===== src/rtl/led_chase_monitor.sv =====
// Receive-side checker for the one-hot LED bounce pattern: synchronizes the bus,
// tracks the lit position and direction, and flags illegal steps and stalls.
module led_chase_monitor #(
    parameter int W         = 8,
    parameter int TIMEOUT_W = 21,
    localparam int PW       = ($clog2(W) < 1) ? 1 : $clog2(W)
) (
    input  logic          iCLK,
    input  logic          iRST_N,
    input  logic [W-1:0]  iLED,
    input  logic          iCLR,
    output logic [PW-1:0] oPOS,
    output logic          oDIR,
    output logic          oVALID,
    output logic          oSTEP,
    output logic          oERR,
    output logic          oSTALL,
    output logic [7:0]    oBOUNCES
);

    localparam logic [1:0] SEARCH = 2'd0;
    localparam logic [1:0] LOCK1  = 2'd1;
    localparam logic [1:0] TRACK  = 2'd2;

    localparam logic [W-1:0]  LED_ONE  = W'(1);
    localparam logic [PW:0]   WIDE_ONE = (PW + 1)'(1);
    localparam logic [PW-1:0] POS_ONE  = PW'(1);
    localparam logic [PW-1:0] POS_LAST = PW'(W - 1);
    localparam logic [PW-1:0] POS_PEN  = PW'(W - 2);

    function automatic logic isOneHot(input logic [W-1:0] v);
        return (v != '0) && ((v & (v - LED_ONE)) == '0);
    endfunction

    function automatic logic [PW-1:0] oneHotIdx(input logic [W-1:0] v);
        logic [PW-1:0] idx;
        idx = '0;
        for (int i = 0; i < W; i++) begin
            if (v[i]) idx = PW'(i);
        end
        return idx;
    endfunction

    function automatic logic [7:0] satInc8(input logic [7:0] v);
        return (v == 8'hFF) ? v : v + 8'd1;
    endfunction

    function automatic logic [TIMEOUT_W-1:0] satIncCnt(input logic [TIMEOUT_W-1:0] v);
        return (v == '1) ? v : v + TIMEOUT_W'(1);
    endfunction

    logic [W-1:0]          ledSync1, ledSync2, ledPrev;
    logic [1:0]            state, stateNext;
    logic [PW-1:0]         posNext, expPos, ledIdx;
    logic                  dirNext, stepNext, errEvt, bounceEvt, expRev;
    logic                  change, ledHot, adjacent;
    logic                  errNext;
    logic [7:0]            bouncesBase, bouncesNext;
    logic [TIMEOUT_W-1:0]  stallCnt, stallCntNext;

    // Decode of the synchronized bus and the position the bounce should visit next
    always_comb begin
        change   = (ledSync2 != ledPrev);
        ledHot   = isOneHot(ledSync2);
        ledIdx   = oneHotIdx(ledSync2);
        adjacent = ({1'b0, ledIdx} == {1'b0, oPOS} + WIDE_ONE) ||
                   ({1'b0, ledIdx} + WIDE_ONE == {1'b0, oPOS});
        expRev   = 1'b0;
        if (oDIR) begin
            if (oPOS == '0) begin
                expPos = POS_ONE;
                expRev = 1'b1;
            end else begin
                expPos = oPOS - POS_ONE;
            end
        end else begin
            if (oPOS == POS_LAST) begin
                expPos = POS_PEN;
                expRev = 1'b1;
            end else begin
                expPos = oPOS + POS_ONE;
            end
        end
    end

    always_comb begin
        stateNext = state;
        posNext   = oPOS;
        dirNext   = oDIR;
        stepNext  = 1'b0;
        errEvt    = 1'b0;
        bounceEvt = 1'b0;
        if (change) begin
            case (state)
                SEARCH: begin
                    if (ledHot) begin
                        stateNext = LOCK1;
                        posNext   = ledIdx;
                    end
                end
                LOCK1: begin
                    if (ledHot && adjacent) begin
                        stateNext = TRACK;
                        posNext   = ledIdx;
                        dirNext   = (ledIdx < oPOS);
                        stepNext  = 1'b1;
                    end else if (ledHot) begin
                        errEvt    = 1'b1;
                        posNext   = ledIdx;
                    end else begin
                        errEvt    = 1'b1;
                        stateNext = SEARCH;
                    end
                end
                TRACK: begin
                    if (ledHot && (ledIdx == expPos)) begin
                        posNext   = ledIdx;
                        stepNext  = 1'b1;
                        if (expRev) begin
                            bounceEvt = 1'b1;
                            dirNext   = ~oDIR;
                        end
                    end else if (ledHot) begin
                        errEvt    = 1'b1;
                        stateNext = LOCK1;
                        posNext   = ledIdx;
                    end else begin
                        errEvt    = 1'b1;
                        stateNext = SEARCH;
                    end
                end
                default: stateNext = SEARCH;
            endcase
        end
        if (stateNext != TRACK) dirNext = 1'b0;
    end

    // Clear is applied before the same-cycle event so that the event survives it
    always_comb begin
        errNext     = (iCLR ? 1'b0 : oERR) | errEvt;
        bouncesBase = iCLR ? 8'd0 : oBOUNCES;
        bouncesNext = bounceEvt ? satInc8(bouncesBase) : bouncesBase;
        if ((state == SEARCH) || change || iCLR) begin
            stallCntNext = '0;
        end else begin
            stallCntNext = satIncCnt(stallCnt);
        end
    end

    always_ff @(posedge iCLK or negedge iRST_N) begin
        if (!iRST_N) begin
            ledSync1 <= '0;
            ledSync2 <= '0;
            ledPrev  <= '0;
            state    <= SEARCH;
            stallCnt <= '0;
            oPOS     <= '0;
            oDIR     <= 1'b0;
            oVALID   <= 1'b0;
            oSTEP    <= 1'b0;
            oERR     <= 1'b0;
            oSTALL   <= 1'b0;
            oBOUNCES <= 8'd0;
        end else begin
            ledSync1 <= iLED;
            ledSync2 <= ledSync1;
            ledPrev  <= ledSync2;
            state    <= stateNext;
            stallCnt <= stallCntNext;
            oPOS     <= posNext;
            oDIR     <= dirNext;
            oVALID   <= (stateNext != SEARCH);
            oSTEP    <= stepNext;
            oERR     <= errNext;
            oSTALL   <= (stallCntNext == '1);
            oBOUNCES <= bouncesNext;
        end
    end

endmodule


===== config.mk =====
export PLATFORM = asap7
export DESIGN_NAME = led_chase_monitor
export DESIGN_NICKNAME = d
export VERILOG_FILES = /design/src/rtl/led_chase_monitor.sv
export SDC_FILE = /design/constraint.sdc
export NUM_CORES = 1
export LEC_CHECK = 0
export BUFFER_PORTS_ARGS = -buffer_cell BUFx3_ASAP7_75t_R
export CORE_MARGIN = 2.5
export CORE_UTILIZATION = 50
export CORNER = BC
export CTS_BUF_LIST = BUFx4_ASAP7_75t_R
export CTS_CLUSTER_DIAMETER = 20
export DETAILED_ROUTE_END_ITERATION = 8
export PLACE_DENSITY = 0.77
export SYNTH_ARGS = -nofsm -noshare
export SYNTH_HDL_FRONTEND = slang
export SYNTH_SLANG_ARGS = --single-unit

===== constraint.sdc =====
# times in ps, capacitances in fF
create_clock -name iCLK -period 520 [get_ports iCLK]
set_input_delay 26 -clock iCLK [delete_from_list [all_inputs] [get_ports iCLK]]
set_output_delay 26 -clock iCLK [all_outputs]
set_load 2 [all_outputs]

==> results of run 1 <==
[area by class of cell]
| class | instances | area [um2] |
|---|---|---|
| tap | 74 | 2.16 |
| inverter | 45 | 1.98 |
| multi-input combinational | 235 | 25.6 |
| sequential | 63 | 23.9 |
| clock buffer | 9 | 0.919 |
| tie | 63 | 2.76 |
| fill | 567 | 39.7 |
| timing repair buffer | 52 | 4.17 |
| clock inverter | 7 | 0.860 |
[repair_timing]
action / in CTS / in global routing
hold endpoints to repair: 9 / 7
endpoints found under the setup margin: 0 / 0
hold buffers: 25 / 1
[worst paths after layout]
check / to / slack (ps) / cells after the start
max: oSTALL / 195 / 8
min: oPOS[0] / -7 / 2
max reg2reg: oSTALL / 195 / 8
min reg2reg: ledSync2[7] / 29 / 1
max in group asynchronous: stallCnt[16] / 463 / 2
min in group iCLK: oERR / 4 / 3
[cells by family after synthesis]
kind of cell    after synthesis  synth area share
other cells                   1          0.000828
buf+inv                      59            0.0637
simple gates                148             0.277
compound gates               70             0.155
fa+ha+maj                     2           0.00497
xor+xnor                     15            0.0461
flops                        63             0.452
[cell usage after synthesis, types with 3 or more instances]
cell / number / area, um2
OAI21x1: 11 / 1.28
OA211x2: 11 / 1.28
AOI21x1: 4 / 0.467
AO21x1: 13 / 1.14
NAND2x1: 21 / 1.84
NOR3x1: 3 / 0.481
OR3x1: 8 / 0.700
AND2x2: 24 / 2.10
OR3x2: 3 / 0.306
BUFx6f: 4 / 0.583
OR4x1: 17 / 1.74
OA21x2: 14 / 1.43
INVx1: 44 / 1.92
NOR2x1: 12 / 1.05
AND3x1: 19 / 1.66
BUFx2: 7 / 0.510
DFFASRHQNx1: 63 / 23.9
XOR2x2: 12 / 1.92
AOI22x1: 3 / 0.437
OR5x1: 3 / 0.350
AND4x1: 13 / 1.33
OAI22x1: 3 / 0.437
OR2x2: 12 / 1.05
AND5x1: 4 / 0.467
[power groups by stage]
stage                     clock network (mW)  registers, mW  logic (mW)
after global placement                     0          0.145      0.0864
after CTS                              0.132          0.142      0.0913
after global routing                   0.138          0.143      0.0963
final                                  0.130          0.142      0.0916
after floorplan                            0          0.135      0.0828
after detailed placement                   0          0.146      0.0870
[worst reg2reg max path: cells and delay by family, from the launching register on]
kind,cells,stage delay [ps]
DFF,1,70
AOI/OAI and AO/OA,1,45
xor gates and xnor gates,1,31
and+or+nand+nor,6,166
[per-layer routing]
layer,share of wire,vias to the layer above
M1,-,1410
M2,0.39,2037
M3,0.49,190
M4,0.095,20
M5,0.018,0
M6,0,0
M7,0,-
[metrics by stage]
step,std cells,setup slack (ps),instance area [um2],util
2_1_floorplan,420,222,55.6,-
3_3_place_gp,506,210,58.6,0.575
3_5_place_dp,506,205,58.6,0.575
4_1_cts,547,200,62.2,0.610
5_1_grt,548,188,62.3,0.611
6_report,548,195,62.3,0.611
[registers in the layout, indices dropped and copies added, names as in the netlist]
signal    flops
oERR          1
ledSync1      8
oSTALL        1
oDIR          1
oSTEP         1
oBOUNCES      8
state         2
ledPrev       8
oPOS          3
ledSync2      8
oVALID        1
stallCnt     21
==> out/results.txt, run 1 <==
Status -> finished with violations
Failing checks -> hold timing
Root buf cell -> BUFx4
Area delta synth->final -> 17.8%
Least-Margin Pin Slew -> 199 ps
Most frequent cells in the layout -> DFFASRHQNx1 (63), TIEHIx1 (63), INVx1 (44), BUFx2 (26), BUFx3 (26)
Slowest CP cell -> DFFASRHQNx1
GR Layer Usage M2 -> 0.118
M3 GRT Util -> 0.0982
Int Pwr -> 222 uW
Global Route M4 Usage -> 0.0191
Sequential share of power -> 0.391
M2 wire length -> 374 um
Max VDD drop -> 2.67 mV
M4 wire length -> 91 um
Yosys warnings -> 1
Crit end category -> register
Grt peak-use layer -> M2
DIE AREA -> 234 um2
CTS tree -> built
Crit Path Class -> register to register
Nets -> 480
Leakage -> 30.2 nW
Post-synthesis sequential area ratio -> 0.452
Maxcap violations -> 0
Total power -> 364 uW
Arr. time, crit path -> 358 ps
Die width -> 15.3 um
Comb pwr share -> 0.252
Worst-Skew Late Latency -> 47 ps
Largest net degree at the start of global routing -> 64
Drt drc -> 0
Bufs and invs on worst path -> 0
Async SR Flop Fraction -> 1.00
Final Hold Vio Count -> 3
Final setup fails -> 0
RePlAce Congestion -> 0.550
Fmax -> 3080 MHz
Post-CTS sizing -> 0
Average size of a mapped cell -> 0.148 um2
Post-synthesis register bit count -> 63
Total grt overflow -> 0
HPWL Detailed -> 700 um
P per Cell Area -> 5840 nW/um2
Global Route Usage Sum -> 0.0506
Num CTS Buffers -> 9
Startpoint types -> register
CP cell instances -> XOR2x2 > OR4x1 > NOR2x2 > OA211x2 > AND4x1 > AND5x2 > AND4x1 > AND4x2
CP peak stage delay -> 70 ps
M3 wire len -> 472 um
Part of the power in the clock network -> 0.357
Area of the core -> 102 um2
Die Ht -> 15.3 um
P_sw -> 142 uW
Row count -> 37
Vias in the first global route -> 3,309
ANT nets after route -> 0
Drt first-iter violations -> 93
Clk slew on worst S/H paths -> 19 ps
CP Max Fanout -> 22
Vias per cell -> 6.67
Post-Syn Instances -> 358
Ant. Diodes -> 0
First-pass GRT wire length -> 1570 um
Pre-antenna DRT Iters -> 2
Cell mode on critical path -> AND4x1
Final critical-path share of the clock period -> 0.624
Synthesized area -> 52.9 um2
Netlist cell types -> 46
Cell class contributing the biggest share of worst-path delay -> simple AND/OR/NAND/NOR gates
Predominant post-synthesis flop cell -> DFFASRHQNx1
Share of layout cells above drive strength 1 -> 0.333
Setup Total Neg Slack -> 0 ps
Final Max Tran Viols -> 0
Reg-to-reg startpoint -> ledSync2[5]
I/O Buffers -> 26
Crit path from -> ledSync2[5]
Clock Tree Buf Depth -> 2
Required time of the worst setup path -> 553 ps
Switching part of the total -> 0.391
CTS sink cnt -> 63
Number of setup buffers added after CTS -> 0
I/O Pins -> 27
Routed WL per cell -> 1.74 um
RSZ-0062 raised after global routing -> no
Post-layout min period -> 325 ps
Fin Clk Skew -> 3.58 ps
Final hold slack -> -6.68 ps
HP Class -> input pin to async pin
Final wirelength -> 956 um
Slew margin rel. -> 0.379
Initial Util -> 0.518
Via count -> 3,657
Max H-tree Level -> 3
No activity file was read; power rests on OpenSTA's default activity.
==> inputs of run 2 (changes only) <==
Settings changed: PLACE_DENSITY 0.77 to 0.79.
Clock period 520 ps to 290 ps, I/O delays scaled along.
==> out/results.txt, run 2 (synthesis results as in run 1) <==
Required time of the worst setup path -> 324 ps (-229 ps)
HPWL Detailed -> 754 um (+7.7%)
Post-layout min period -> 284 ps (-41.1 ps)
Max H-tree Level -> 3 (unchanged)
Final Hold Vio Count -> 0 (-3)
Vias per cell -> 6.63 (-0.60%)
Share of layout cells above drive strength 1 -> 0.388 (+0.0550)
I/O Pins -> 27 (unchanged)
CP Max Fanout -> 7 (-68%)
CTS tree -> built
First-pass GRT wire length -> 1670 um (+6.5%)
Reg-to-reg slack, setup -> 6 ps (-189 ps)
Status -> finished, final reports clean
Num CTS Buffers -> 9 (unchanged)
Maxcap violations -> 0 (unchanged)
Dpl ws -> 5.89 ps (-199 ps)
Crit end category -> register
Routed WL per cell -> 1.74 um (-0.15%)
CP peak stage delay -> 58 ps (-11 ps)
P per Cell Area -> 10,000 nW/um2 (+72%)
Top reg by flops -> stallCnt
Int Pwr -> 412 uW (+86%)
Leakage -> 34.1 nW (+13%)
Row count -> 37 (unchanged)
Slowest CP cell -> DFFASRHQNx1
Reg2Reg Depth -> 9 (+1)
Fmax -> 3530 MHz (+14%)
Final wirelength -> 1030 um (+7.3%)
Reg-to-reg startpoint -> ledSync2[4]
Part of the power in the clock network -> 0.335 (-0.022)
Fin Clk Skew -> 3.57 ps (-0.00801 ps)
Startpoint types -> register
Clk slew on worst S/H paths -> 16 ps (-3 ps)
CP cell instances -> BUFx3 > XOR2x1 > OR4x1 > NOR2x2 > OA211x2 > OA211x2 > AND5x2 > AND4x1 > AND4x2
Largest net degree at the start of global routing -> 64 (unchanged)
Area of the core -> 102 um2 (unchanged)
CTS sink cnt -> 63 (unchanged)
Sequential share of power -> 0.375 (-0.016)
Vias in the first global route -> 3,584 (+8.3%)
Arr. time, crit path -> 317 ps (-40 ps)
Total grt overflow -> 0 (unchanged)
Ant. Diodes -> 0 (unchanged)
Root buf cell -> BUFx4
Slew margin rel. -> 0.394 (+0.0153)
Crit Path Class -> register to register
Final hold slack -> 2.28 ps (+8.96 ps)
Least-Margin Pin Slew -> 194 ps (-4.91 ps)
HP Class -> input pin to register
Via count -> 3,907 (+6.8%)
DIE AREA -> 234 um2 (unchanged)
Final critical-path share of the clock period -> 0.978 (+0.354)
Area delta synth->final -> 24.0%
Cell mode on critical path -> OA211x2
ANT nets after route -> 0 (unchanged)
Max VDD drop -> 5.00 mV (+87%)
Hold Crit Start -> iLED[6]
Hold path cells -> 4
Bufs and invs on worst path -> 1 (+1)
Drt drc -> 0 (unchanged)
M2 wire length -> 378 um (+1.1%)
Comb pwr share -> 0.290 (+0.038)
Final setup fails -> 0 (unchanged)
Cell class contributing the biggest share of worst-path delay -> simple AND/OR/NAND/NOR gates
Global Route Usage Sum -> 0.0542 (+0.00357)
Pre-antenna DRT Iters -> 4 (+2)
M3 wire len -> 531 um (+13%)
Most frequent cells in the layout -> DFFASRHQNx1 (63), TIEHIx1 (63), BUFx3 (56), INVx1 (44), BUFx2 (36)
Drt first-iter violations -> 68 (-27%)
Max reg flops -> 21 (unchanged)
Final Max Tran Viols -> 0 (unchanged)
Nets -> 521 (+8.5%)
M4 wire length -> 99 um (+8.8%)
Initial Util -> 0.518 (unchanged)
Final core occ -> 0.643 (+0.0320)
Switching part of the total -> 0.373 (-0.0172)
Hold Path End -> ledSync1[6]
Die width -> 15.3 um (unchanged)
P_sw -> 246 uW (+73%)
I/O Buffers -> 26 (unchanged)
Reg2reg end -> oSTALL
Clock Tree Buf Depth -> 2 (unchanged)
Die Ht -> 15.3 um (unchanged)
RePlAce Congestion -> 0.557 (+1.3%)
Setup ws final -> 6.39 ps (-189 ps)
Worst-Skew Late Latency -> 47 ps (about the same)
==> run 2: cell count changes in the layout (fill, tap and decap cells not counted), sizes merged <==
cell / change
BUF: +42
CKINVDC: -1
==> run 2: worst max-delay path by stage <==
| stage | startpoint | to | slack (ps) | depth (start not counted) |
|---|---|---|---|---|
| floorplan | stallCnt[0] | oSTALL | 3 | 8 |
| global placement | stallCnt[2] | oSTALL | 9 | 8 |
| detailed placement | stallCnt[2] | oSTALL | 6 | 8 |
| CTS | stallCnt[2] | oSTALL | 4 | 8 |
| global route | ledSync2[6] | oDIR | -0.3 | 9 |
| finish | ledSync2[4] | oSTALL | 6 | 9 |
==> run 2: through the flow <==
stage          std cells  power, mW  TNS, ps  cell area [um2]
2_1_floorplan        420      0.391        0             55.6
3_3_place_gp         528      0.426        0             60.5
4_1_cts              578      0.656        0             64.5
6_report             589      0.658        0             65.6
3_5_place_dp         528      0.428        0             60.5
5_1_grt              589      0.682   -0.279             65.6
==> run 2: power by group through the flow <==
stage	Clock (mW)	Combinational, mW	Sequential, mW
6_report	0.221	0.191	0.247
4_1_cts	0.224	0.186	0.247
5_1_grt	0.235	0.199	0.247
3_5_place_dp	0	0.175	0.253
3_3_place_gp	0	0.173	0.252
2_1_floorplan	0	0.149	0.243
==> run 2: what timing repair did <==
item                                   in CTS  in global routing
hold buffers                               34                  2
resized for setup                           0                  2
endpoints found under the hold margin      78                  9
setup endpoints to repair                   0                  3
setup buffers                               0                  9
==> run 2: tightest hold or removal path: cells and delay by family <==
family | cells | cell delay [ps]
buffers and inverters | 4 | 47
==> run 2: final cells by class <==
cell class / count / area [um2]
fill: 519 / 36.4
multi-input combinational: 235 / 25.6
sequential: 63 / 23.9
timing repair buffer: 93 / 7.67
tie: 63 / 2.76
tap: 74 / 2.16
inverter: 45 / 1.98
clock buffer: 10 / 1.02
clock inverter: 6 / 0.452
==> run 2: layer usage <==
layer | global-route usage | vias up | share of wire
M4 | 0.0196 | 15 | 0.096
M6 | 0 | 0 | 0
M7 | 0 | - | 0
M5 | 0.0127 | 0 | 0.017
M1 | - | 1493 | -
M2 | 0.121 | 2185 | 0.37
M3 | 0.110 | 214 | 0.52
